## config.mk

```make
export PLATFORM = ihp-sg13g2
export DESIGN_NAME = div
export DESIGN_NICKNAME = d
export VERILOG_FILES = /design/src/rtl/div_pkg.sv /design/src/rtl/div.sv
export SDC_FILE = /design/constraint.sdc
export NUM_CORES = 1
export LEC_CHECK = 0
export ABC_AREA = 1
export BUFFER_PORTS_ARGS = -buffer_cell sg13g2_buf_1
export CAP_MARGIN = 25
export CORE_MARGIN = 20
export CORE_UTILIZATION = 40
export CTS_BUF_LIST = sg13g2_buf_2 sg13g2_buf_4 sg13g2_buf_8
export CTS_CLUSTER_DIAMETER = 200
export DETAILED_ROUTE_END_ITERATION = 10
export GPL_TIMING_DRIVEN = 0
export SLEW_MARGIN = 20
export SYNTH_ARGS = -nofsm -noshare
export SYNTH_HDL_FRONTEND = slang
export SYNTH_SLANG_ARGS = --single-unit
export TNS_END_PERCENT = 50
```

## constraint.sdc

```tcl
create_clock -name clk -period 4.6 [get_ports clk]
set_input_delay 0.92 -clock clk [delete_from_list [all_inputs] [get_ports clk]]
set_output_delay 0.92 -clock clk [all_outputs]
set_load 0.01 [all_outputs]
```

## src/rtl/div_pkg.sv

```systemverilog
// Shared encodings for the iterative divider: FSM states, strobe levels and widths.
package div_pkg;

  localparam int REG_W       = 32;
  localparam int DOUBLEREG_W = 2 * REG_W;
  localparam int DIV_CNT_W   = 6;

  localparam logic DIV_START           = 1'b1;
  localparam logic DIV_STOP            = 1'b0;
  localparam logic DIV_RESULT_READY    = 1'b1;
  localparam logic DIV_RESULT_NOTREADY = 1'b0;

  typedef enum logic [1:0] {
    DIV_FREE   = 2'b00,
    DIV_BYZERO = 2'b01,
    DIV_ON     = 2'b10,
    DIV_END    = 2'b11
  } div_state_e;

endpackage

```

## src/rtl/div.sv

```systemverilog
// Multi-cycle restoring divider for DIV/DIVU: one quotient bit per cycle,
// sign fix on the final edge, result held until the requester drops start_i.
module div
  import div_pkg::*;
#(
  parameter int DATA_W = REG_W,
  parameter int CNT_W  = DIV_CNT_W
) (
  input  logic                clk,
  input  logic                rst,
  input  logic                signed_div_i,
  input  logic [DATA_W-1:0]   opdata1_i,
  input  logic [DATA_W-1:0]   opdata2_i,
  input  logic                start_i,
  input  logic                annul_i,
  output logic [2*DATA_W-1:0] result_o,
  output logic                ready_o
);

  div_state_e          state, state_n;
  logic [2*DATA_W:0]   dvd, dvd_n;
  logic [DATA_W-1:0]   dvs, dvs_n;
  logic [CNT_W-1:0]    cnt, cnt_n;
  logic                sign1, sign1_n, sign2, sign2_n;
  logic [2*DATA_W-1:0] result_n;
  logic                ready_n;

  logic [DATA_W:0]     diff;
  logic [DATA_W-1:0]   op1_abs, op2_abs, quo, rem;
  logic                neg1, neg2;

  // Partial remainder with the next dividend bit shifted in, minus the divisor.
  assign diff    = dvd[2*DATA_W:DATA_W] - {1'b0, dvs};
  assign neg1    = signed_div_i & opdata1_i[DATA_W-1];
  assign neg2    = signed_div_i & opdata2_i[DATA_W-1];
  assign op1_abs = neg1 ? -opdata1_i : opdata1_i;
  assign op2_abs = neg2 ? -opdata2_i : opdata2_i;
  assign quo     = (sign1 ^ sign2) ? -dvd[DATA_W-1:0] : dvd[DATA_W-1:0];
  assign rem     = sign1 ? -dvd[2*DATA_W:DATA_W+1] : dvd[2*DATA_W:DATA_W+1];

  always_comb begin
    state_n  = state;
    dvd_n    = dvd;
    dvs_n    = dvs;
    cnt_n    = cnt;
    sign1_n  = sign1;
    sign2_n  = sign2;
    result_n = result_o;
    ready_n  = ready_o;
    case (state)
      DIV_FREE: begin
        ready_n  = DIV_RESULT_NOTREADY;
        result_n = '0;
        if (start_i == DIV_START && !annul_i) begin
          if (opdata2_i == '0) begin
            state_n = DIV_BYZERO;
          end else begin
            state_n = DIV_ON;
            cnt_n   = '0;
            dvd_n   = {{DATA_W{1'b0}}, op1_abs, 1'b0};
            dvs_n   = op2_abs;
            sign1_n = neg1;
            sign2_n = neg2;
          end
        end
      end
      DIV_BYZERO: begin
        state_n  = DIV_END;
        dvd_n    = '0;
        result_n = '0;
        ready_n  = DIV_RESULT_READY;
      end
      DIV_ON: begin
        if (annul_i) begin
          state_n = DIV_FREE;
          cnt_n   = '0;
        end else if (cnt != CNT_W'(DATA_W)) begin
          if (diff[DATA_W]) dvd_n = {dvd[2*DATA_W-1:0], 1'b0};
          else              dvd_n = {diff[DATA_W-1:0], dvd[DATA_W-1:0], 1'b1};
          cnt_n = cnt + 1'b1;
        end else begin
          state_n  = DIV_END;
          cnt_n    = '0;
          result_n = {rem, quo};
          ready_n  = DIV_RESULT_READY;
        end
      end
      DIV_END: begin
        if (start_i == DIV_STOP) begin
          state_n  = DIV_FREE;
          ready_n  = DIV_RESULT_NOTREADY;
          result_n = '0;
        end
      end
      default: state_n = DIV_FREE;
    endcase
  end

  always_ff @(posedge clk) begin
    if (rst) begin
      state    <= DIV_FREE;
      dvd      <= '0;
      dvs      <= '0;
      cnt      <= '0;
      sign1    <= 1'b0;
      sign2    <= 1'b0;
      result_o <= '0;
      ready_o  <= DIV_RESULT_NOTREADY;
    end else begin
      state    <= state_n;
      dvd      <= dvd_n;
      dvs      <= dvs_n;
      cnt      <= cnt_n;
      sign1    <= sign1_n;
      sign2    <= sign2_n;
      result_o <= result_n;
      ready_o  <= ready_n;
    end
  end

endmodule

```

==> results of run 1 <==
==> registers in the layout, summed over array words and instances (netlist names) <==
| name | cells |
|---|---|
| result_o | 64 |
| sign2 | 1 |
| dvd | 65 |
| ready_o | 1 |
| dvs | 32 |
| cnt | 6 |
| state | 2 |
| sign1 | 1 |
==> worst max-delay path: cells and delay by family <==
family	cells	cell delay, ns
and+or+nand+nor	23	2.13
buffers and inverters	14	1.02
AOI/OAI and AO/OA	3	0.33
==> cells in the final DEF, fill, tap and decap left out, types with 2 or more instances in the layout <==
cell and instances:
a21oi_1 299, buf_1 270, nand2_1 254, o21ai_1 173
dfrbpq_1 172, tiehi 172, inv_1 155, nand3_1 130
buf_8 100, nor2_1 67, nand3b_1 47, xnor2_1 45
nor2_2 42, nand2b_1 39, inv_2 28, a22oi_1 26
nand2_2 21, xor2_1 15, nor3_1 12, nor3_2 7
buf_4 7, buf_2 7, buf_16 5, nand2b_2 5
a21o_1 4, nor2b_1 2, inv_4 2, nand4_1 2
==> final cells by class <==
type / instances / area share
multi-input combinational: 1196 / 0.416
sequential: 172 / 0.318
buffer: 115 / 0.0719
timing repair buffer: 226 / 0.0626
tie: 172 / 0.0470
clock buffer: 49 / 0.0436
inverter: 174 / 0.0385
clock inverter: 12 / 0.00246
==> layer usage <==
metal | up-vias | part of all wire | track usage
Metal1 | 6378 | - | -
Metal2 | 5529 | 0.49 | 0.222
Metal3 | 345 | 0.47 | 0.162
Metal4 | 8 | 0.037 | 0.000224
Metal5 | - | 0.00086 | 0
==> metrics by stage <==
step / cells / total power [mW] / hold slack (ns)
floorplan: 1829 / 3.05 / 0.271
detailed placement: 2053 / 3.41 / 0.291
global route: 2116 / 4.89 / 0.318
global placement: 1961 / 3.33 / 0.283
CTS: 2114 / 4.68 / 0.300
finish: 2116 / 4.70 / 0.297
==> cells by family after synthesis <==
| family | count (synthesis) |
|---|---|
| AOI/OAI and AO/OA | 503 |
| xor gates and xnor gates | 60 |
| buffers and inverters | 289 |
| DFF | 172 |
| other | 1 |
| and+or+nand+nor | 633 |
==> path summary, 6_finish.rpt <==
path	cells past startpoint	endpoint	slack [ns]
worst max-delay path	40	dvs[30]$_SDFFE_PP0P_	0.37
worst min-delay path	2	result_o[51]$_SDFFE_PP0P_	0.30
worst max register to register	41	dvd[34]$_SDFFE_PP0P_	0.43
worst min register to register	2	result_o[51]$_SDFFE_PP0P_	0.30
==> where the power goes <==
part	internal (mW)	switching, mW
Combinational	0.429	0.732
Clock	0.788	0.486
Sequential	2.19	0.0726
Total	3.40	1.29
==> what timing repair did <==
| action | 4_1_cts | 5_1_grt |
|---|---|---|
| setup buffers | 0 | 2 |
| resized for setup | 0 | 9 |
| setup endpoints to repair | 0 | 57 |
==> qor.yml, run 1 <==
worst_pin_slew_ns: 0.447
preCtsSetupSlack_ns: -0.271
grt_start_max_net_pins: 17
worstSetupStartpoint: "opdata2_i[1]"
antenna_cells: 0
synthMuxAreaShare: 0
die-width_um: 277
multi_input_area_um2: 11000
period_minus_slack_ns: 4.23
power.density_nw_per_um2: 177
htree_levels: 5
gp_congestion: 0.523
hp-class: "register to register"
synth_cell_types: 36
post-synth-top-count-cell: "a21oi_1"
hpwl_um: 45500
path_max_fanout: 8
die_area_um2: 76500
antenna_found_initial: 0
wl_um: 55700
fin_setup_tns_ns: 0
synth_xor_area_frac: 0.0389
routedWlPerCell_um: 26.3
route.metal4.wl_um: 2060
synth_area_leaders: "dfrbpq_1 38%, a21oi_1 12%, nand2_1 8.2%, o21ai_1 7.0%, buf_8 5.4%"
cp-end-kind: "register"
max_freq_mhz: 236
vias: 12260
yosysTopAreaCellShare: 0.376
cts.path.max_buffers: 3
postLayoutCellArea_um2: 26500
cts.sinks: 172
outcome: "complete, but fails checks"
dpl_cell_area_um2: 25300
grt_pass1_wl_um: 83400
slew_headroom: 0.822
fillers: 3347
ys_ff_latch: 172
synth_comb_area_leader: "simple AND/OR/NAND/NOR gates"
p_leak_nw: 1860
min_from: "result_o[51]$_SDFFE_PP0P_"
yosys.area_share.simple: 0.247
ant_nets: 0
cts-root-buf: "buf_8"
syn_inst: 1658
peakVddDrop_mv: 18.2
reg2reg_from: "dvd[33]$_SDFFE_PP0P_"
drv_fanout: 1
drive_gt1_frac: 0.108
drv_cap: 0
final_util: 0.487
drtIter0Drc: 773
setup_viol: 0
port-buffer-count: 132
cts_buffers: 49
ys_warn_count: 1
synth.avg_cell_area_um2: 13.5
placementRows: 61
metal2Wirelength_um: 27200
rsz0062_at_grt: "false"
failed_checks: "max-fanout violations"
max_stage_delay_ns: 0.18
route.metal3.wl_um: 26500
cts_tree: "built"
synthToLayoutAreaGrowth_pct: 18.4
die_y_um: 277
initial_core_util: 0.411
seq_area_frac_synth: 0.376
insertion_delay_ns: 0.31
drtPass1Iterations: 5
worstSetupPathType: "input pin to register"
gr-total-overflow: 0
clk_pin_slew_ns: 0.03
syn-cell-area_um2: 22400
finalHoldViolCount: 0
ys_top_cells_by_count: "299 x a21oi_1, 254 x nand2_1, 173 x o21ai_1"
viasPerCell: 5.79
grt_pass1_vias: 12055
cts_hold_buf: 0
drc_errors: 0
core_um2: 54500
fin_nets: 2175
arrival_ns: 4.41
fin_skew_ns: 0.00864
grt_usage: 0.0944
synthFlopType: "dfrbpq_1"
regArea_um2: 8430
fin_crit_sh: 0.920
final_max_slew_viol_count: 0
timing.final.ws_setup_ns: 0.366
cpMaxStageDelayCell: "buf_1"
synth_top_cell_by_area: "dfrbpq_1"
taps: 0
synth_compound_area_frac: 0.207
crit_path_start_kind: "input pin"
cp.required_ns: 4.78
io_pins: 134
(Power assumes the default switching activity.)
==> inputs of run 2 (changes only) <==
Settings changed: ABC_AREA 1 to default, BUFFER_PORTS_ARGS -buffer_cell sg13g2_buf_1 to -buffer_cell sg13g2_buf_2.
==> run 2 against run 1 <==
- the run still ends with max-fanout violations unresolved
- combinational power is 58% lower
- sequential share of layout area is 2.3 points lower
- critical path depth is 20 lower
- core utilization is 0.46 points lower
- hold slack worse by 0.017 ns
- synthesized cell count is 8.2% higher
- sequential power is 8% lower
- critical path type unchanged
- critical endpoint is now dvd[64]$_SDFFE_PP0P_
==> qor.yml, run 2 <==
outcome: "complete, but fails checks"  # unchanged
failed_checks: "max-fanout violations"  # unchanged
final_max_slew_viol_count: 0  # unchanged
fin_skew_ns: 0.0139  # was 0.00864 ns
reg_top3: "dvd (65), result_o (64), dvs (32)"  # unchanged
drv_fanout: 1  # unchanged
grt_start_max_net_pins: 17  # unchanged
synth_top_cell_by_area: "dfrbpq_1"  # unchanged
cts_tree: "built"  # unchanged
synthFlopType: "dfrbpq_1"  # unchanged
insertion_delay_ns: 0.32  # was 0.31 ns
peakVddDrop_mv: 3.08  # was 18.2 mV
synth_cell_types: 37  # was 36
grt_pass1_wl_um: 101000  # was 83400 µm
synth.avg_cell_area_um2: 13.5  # about the same
final_cell_mix: "290 x buf_1, 249 x nor2_1, 172 x dfrbpq_1, 172 x tiehi, 150 x buf_2"  # was 299 x a21oi_1, 270 x buf_1, 254 x nand2_1
routedWlPerCell_um: 29.4  # was 26.3 µm
ys_ff_latch: 172  # unchanged
final_util: 0.483  # was 0.487
viasPerCell: 6.25  # was 5.79
drc_errors: 0  # unchanged
drv_cap: 0  # unchanged
drtPass1Iterations: 5  # unchanged
cp-end-kind: "register"  # unchanged
ys_warn_count: 1  # unchanged
worst_pin_slew_ns: 0.415  # was 0.447 ns
placementRows: 64  # was 61
hpwl_um: 53700  # was 45500 µm
grt_pass1_vias: 14243  # was 12055
port-buffer-count: 120  # was 132
setup_viol: 0  # unchanged
largest_register: "dvd"  # unchanged
power.density_nw_per_um2: 135  # was 177 nW/µm²
htree_levels: 5  # unchanged
switching_share: 0.213  # was 0.275
p_int_mw: 3.05  # was 3.40 mW
core_um2: 59300  # was 54500 µm²
seqPwrFrac: 0.539  # was 0.481
power_frac_clock: 0.335  # was 0.272
initial_core_util: 0.407  # was 0.411
antenna_cells: 0  # unchanged
clk_pin_slew_ns: 0.03  # about the same
ant_nets: 0  # unchanged
ys_top_cells_by_count: "249 x nor2_1, 172 x dfrbpq_1, 159 x buf_1"  # was 299 x a21oi_1, 254 x nand2_1, 173 x o21ai_1
yosysTopAreaCellShare: 0.349  # was 0.376
syn-cell-area_um2: 24100  # was 22400 µm²
synth_area_leaders: "dfrbpq_1 35%, nor2_1 7.5%, xnor2_1 6.7%, buf_1 4.8%, a22oi_1 4.4%"  # was dfrbpq_1 38%, a21oi_1 12%, nand2_1 8.2%, o21ai_1 7.0%, buf_8 5.4%
synthToLayoutAreaGrowth_pct: 18.6  # was 18.4%
antenna_found_initial: 0  # unchanged
p_leak_nw: 2040  # was 1860 nW
cts-root-buf: "buf_8"  # unchanged
taps: 0  # unchanged
p_switching_mw: 0.826  # was 1.29 mW
cts.sinks: 172  # unchanged
gp_congestion: 0.527  # was 0.523
hp-class: "register to register"  # unchanged
p_comb_frac: 0.126  # was 0.247
fillers: 3639  # was 3347
largest_register_ffs: 65  # unchanged
cts_buffers: 49  # unchanged
cts.path.max_buffers: 3  # unchanged
cp.required_ns: 4.79  # was 4.78 ns
max_freq_mhz: 286  # was 236 MHz
worstSetupPathType: "input pin to register"  # unchanged
seq_area_frac_synth: 0.349  # was 0.376
finalHoldViolCount: 0  # unchanged
drtIter0Drc: 1168  # was 773
rsz0062_at_grt: "false"  # unchanged
slew_headroom: 0.835  # was 0.822
cts_hold_buf: 0  # unchanged
path_max_fanout: 8  # unchanged
die_area_um2: 81600  # was 76500 µm²
fin_crit_sh: 0.761  # was 0.920
grt_usage: 0.108  # was 0.0944
cts_resized: 0  # unchanged
drive_gt1_frac: 0.116  # was 0.108
vias: 14221  # was 12260
postCtsSetupRepairBufs: 0  # unchanged
die_y_um: 286  # was 277 µm
fin_setup_tns_ns: 0  # unchanged
fin_nets: 2336  # was 2175
crit_path_start_kind: "input pin"  # unchanged
die-width_um: 286  # was 277 µm
post-synth-top-count-cell: "nor2_1"  # was a21oi_1
wl_um: 67000  # was 55700 µm
gr-total-overflow: 0  # unchanged
arrival_ns: 3.69  # was 4.41 ns
syn_inst: 1794  # was 1658
io_pins: 134  # unchanged
period_minus_slack_ns: 3.50  # was 4.23 ns
final_common_cell: "buf_1"  # was a21oi_1
==> run 2: cells by family after synthesis <==
logic type	Yosys count	synth area share
compound gates	328	0.139
buf+inv	313	0.111
mux	3	0.00225
other cells	1	0.000301
simple gates	820	0.303
xor+xnor	157	0.0944
flops	172	0.349
==> run 2: final cells by class <==
class	count	area, µm²	share of cell area
clock buffers	49	1160	0.0403
tie cells	172	1250	0.0436
inverters	71	386	0.0135
flip-flops and latches	172	8430	0.294
clock inverters	12	65.3	0.00228
plain buffers	242	2300	0.0804
repair buffers	251	2040	0.0712
multi-input cells	1308	13000	0.454
==> run 2: worst paths after layout <==
| path | slack [ns] | end | depth (start not counted) | startpoint |
|---|---|---|---|---|
| max | 1.10 | dvd[64]$_SDFFE_PP0P_ | 20 | opdata2_i[0] |
| min | 0.28 | result_o[56]$_SDFFE_PP0P_ | 2 | result_o[56]$_SDFFE_PP0P_ |
| max reg2reg | 1.34 | dvd[42]$_SDFFE_PP0P_ | 20 | dvd[33]$_SDFFE_PP0P_ |
| min reg2reg | 0.28 | result_o[56]$_SDFFE_PP0P_ | 2 | result_o[56]$_SDFFE_PP0P_ |
==> run 2: metal layers <==
metal	vias to the layer above	track usage	wire [µm]
Metal4	51	0.00945	4280
Metal5	-	0.00246	615
Metal3	626	0.181	31000
Metal1	7061	-	-
Metal2	6483	0.245	31100
==> run 2: power by group through the flow <==
stage / combinational, mW / sequential (mW) / clock [mW]
2_1_floorplan: 0.335 / 2.10 / 0
3_3_place_gp: 0.450 / 2.11 / 0
3_5_place_dp: 0.476 / 2.11 / 0
4_1_cts: 0.479 / 2.09 / 1.31
5_1_grt: 0.537 / 2.09 / 1.38
6_report: 0.489 / 2.09 / 1.30
==> run 2: stage by stage <==
stage / total power [mW] / hold WS (ns) / setup WS [ns] / cells / area (µm²)
final: 3.88 / 0.279 / 1.10 / 2277 / 28600
after floorplan: 2.44 / 0.287 / 1.55 / 1965 / 25400
after global routing: 4.01 / 0.296 / 0.925 / 2277 / 28600
after global placement: 2.56 / 0.271 / 1.16 / 2085 / 26500
after detailed placement: 2.58 / 0.277 / 0.812 / 2216 / 27400
after CTS: 3.88 / 0.285 / 1.15 / 2277 / 28600
==> run 2: critical path: stages <==
cell and delay (ns):
buf_4 0.07, nor4_2 0.21, and4_1 0.21, buf_2 0.09, and4_1 0.16, buf_2 0.09
and4_1 0.16, buf_2 0.08, and4_1 0.17, buf_8 0.09, nand4_1 0.24, a21o_1 0.17
buf_4 0.09, buf_1 0.18, nor2_1 0.09, buf_4 0.16, buf_8 0.09, buf_1 0.20
a221oi_1 0.14, o21ai_1 0.06
==> inputs of run 3 (changes only) <==
Settings changed: ABC_AREA from default to 1.
Clock period 4.6 ns to 3 ns, I/O delays scaled along.
==> run 3 against run 2 <==
- critical path type unchanged
- the run ends with max-fanout violations, negative setup slack unresolved
- wire length is 5.1% lower
- clock skew is 0.0049 ns lower
- sequential cell count stayed put
- largest power group unchanged
==> qor.yml, run 3 (synthesized netlist as in run 1, its figures left out) <==
outcome: "complete, but fails checks"  # unchanged
failed_checks: "max-fanout violations, negative setup slack"  # was max-fanout violations
fin_setup_tns_ns: -75.83  # was 0 ns
total_power_mw: 8.05  # was 3.88 mW
routedWlPerCell_um: 26.9  # was 29.4 µm
finalHoldViolCount: 0  # unchanged
crit_path_start_kind: "input pin"  # unchanged
initial_core_util: 0.411  # was 0.407
final_max_slew_viol_count: 0  # unchanged
peakVddDrop_mv: 5.05  # was 3.08 mV
die_y_um: 277  # was 286 µm
cpMaxStageDelayCell: "nand3b_1"  # was nand4_1
period_minus_slack_ns: 3.78
grt_pass1_vias: 13684  # was 14243
drtIter0Drc: 897  # was 1168
insertion_delay_ns: 0.31  # was 0.32 ns
grt_pass1_wl_um: 96000  # was 101000 µm
power.density_nw_per_um2: 264  # was 135 nW/µm²
drv_fanout: 1  # unchanged
drc_errors: 0  # unchanged
die-width_um: 277  # was 286 µm
cts_tree: "built"  # unchanged
gr-total-overflow: 0  # unchanged
taps: 0  # unchanged
cts.path.max_buffers: 3  # unchanged
max_freq_mhz: 265
ant_nets: 0  # unchanged
fin_skew_ns: 0.00897  # was 0.0139 ns
fin_crit_sh: 1.26
antenna_cells: 0  # unchanged
grt_usage: 0.109  # was 0.108
rsz0062_at_grt: "true"  # was false
path_max_fanout: 8  # unchanged
max_stage_delay_ns: 0.16  # was 0.24 ns
cts_hold_buf: 0  # unchanged
cpMostUsedCell: "nor2_2"  # was and4_1
cp.required_ns: 3.17  # was 4.79 ns
clk_pin_slew_ns: 0.03  # about the same
cts_buffers: 49  # unchanged
vias: 13916  # was 14221
timing.final.ws_setup_ns: -0.776  # was 1.10 ns
htree_levels: 5  # unchanged
hp-class: "register to register"  # unchanged
io_pins: 134  # unchanged
wl_um: 63600  # was 67000 µm
cts.sinks: 172  # unchanged
drtPass1Iterations: 5  # unchanged
arrival_ns: 3.95  # was 3.69 ns
final_cell_mix: "351 x buf_1, 243 x a21oi_1, 195 x nand2_1"  # was 290 x buf_1, 249 x nor2_1, 172 x dfrbpq_1, 172 x tiehi, 150 x buf_2
drv_cap: 0  # unchanged
worst_pin_slew_ns: 0.395  # was 0.415 ns
placementRows: 61  # was 64
drive_gt1_frac: 0.229  # was 0.116
p_leak_nw: 1700  # was 2040 nW
largest_register: "dvd"  # unchanged
die_area_um2: 76500  # was 81600 µm²
final_common_cell: "buf_1"  # unchanged
hpwl_um: 45900  # was 53700 µm
grt_start_max_net_pins: 17  # unchanged
viasPerCell: 5.88  # was 6.25
fin_nets: 2424  # was 2336
antenna_found_initial: 0  # unchanged
cp-end-kind: "register"  # unchanged
port-buffer-count: 132  # was 120
cts-root-buf: "buf_8"  # unchanged
reg_top3: "dvd (65), result_o (64), dvs (32)"  # unchanged
synthToLayoutAreaGrowth_pct: 36.0  # was 18.6%
setup_viol: 117  # was 0
slew_headroom: 0.842  # was 0.835
core_um2: 54500  # was 59300 µm²
gp_congestion: 0.523  # was 0.527
largest_register_ffs: 65  # unchanged
worstSetupPathType: "input pin to register"  # unchanged
[run 3: cell types whose count changed in the layout (fill, tap and decap cells not counted), sizes merged, moves of 71 or more]
| cell | delta |
|---|---|
| a21oi | +202 |
| nand2 | +156 |
| nor2 | -142 |
| nand3 | +107 |
| inv | +103 |
| buf | +96 |
| nand4 | -89 |
| o21ai | +83 |
| nor3 | -76 |
| a22oi | -71 |
[run 3: worst paths after layout]
| check | start | to | slack (ns) | cells after the start |
|---|---|---|---|---|
| setup / recovery | opdata2_i[0] | dvd[14]$_SDFFE_PP0P_ | -0.78 | 41 |
| hold / removal | dvd[28]$_SDFFE_PP0P_ | dvd[28]$_SDFFE_PP0P_ | 0.30 | 2 |
| setup reg to reg | dvd[33]$_SDFFE_PP0P_ | dvd[50]$_SDFFE_PP0P_ | -0.70 | 42 |
| hold reg to reg | dvd[28]$_SDFFE_PP0P_ | dvd[28]$_SDFFE_PP0P_ | 0.30 | 2 |
[run 3: metal layers]
| layer | vias to the layer above | GRT usage | wire length, µm |
|---|---|---|---|
| Metal3 | 602 | 0.174 | 28400 |
| Metal4 | 4 | 0.00818 | 4360 |
| Metal1 | 6895 | - | - |
| Metal5 | - | 0 | 31 |
| Metal2 | 6415 | 0.262 | 30800 |
[run 3: cell type report]
type	instances	area, µm²
inverter	174	1060
clock buffer	49	1160
timing repair buffer	482	4870
fill	3084	24000
buffer	108	1980
multi-input combinational	1196	11600
clock inverter	12	65.3
tie	172	1250
sequential	172	8440
[run 3: worst max-delay path, delay by kind of cell]
kind / cells / cell delay, ns
buffers and inverters: 13 / 0.73
AND/OR/NAND/NOR: 26 / 2.49
AO/OA/AOI/OAI: 2 / 0.14
[run 3: through the flow]
step	util	hold slack, ns	instances	instance area, µm²	worst slack [ns]
2_1_floorplan	-	0.271	1829	23900	-0.312
4_1_cts	0.555	0.299	2381	30200	-0.625
3_3_place_gp	0.461	0.283	1961	25100	-0.847
5_1_grt	0.560	0.309	2365	30500	-1.07
3_5_place_dp	0.473	0.290	2053	25800	-1.54
6_report	0.560	0.299	2365	30500	-0.776
[run 3: where the power goes]
group          total (mW)  switching, mW  internal, mW
registers            3.48          0.125          3.36
logic                2.61           1.40          1.21
clock network        1.96          0.754          1.21
total                8.05           2.28          5.77
[run 3: timing repair]
item	CTS	global route
setup buffers	286	46
resized for setup	183	72
pin swaps	45	46
setup endpoints to repair	117	123
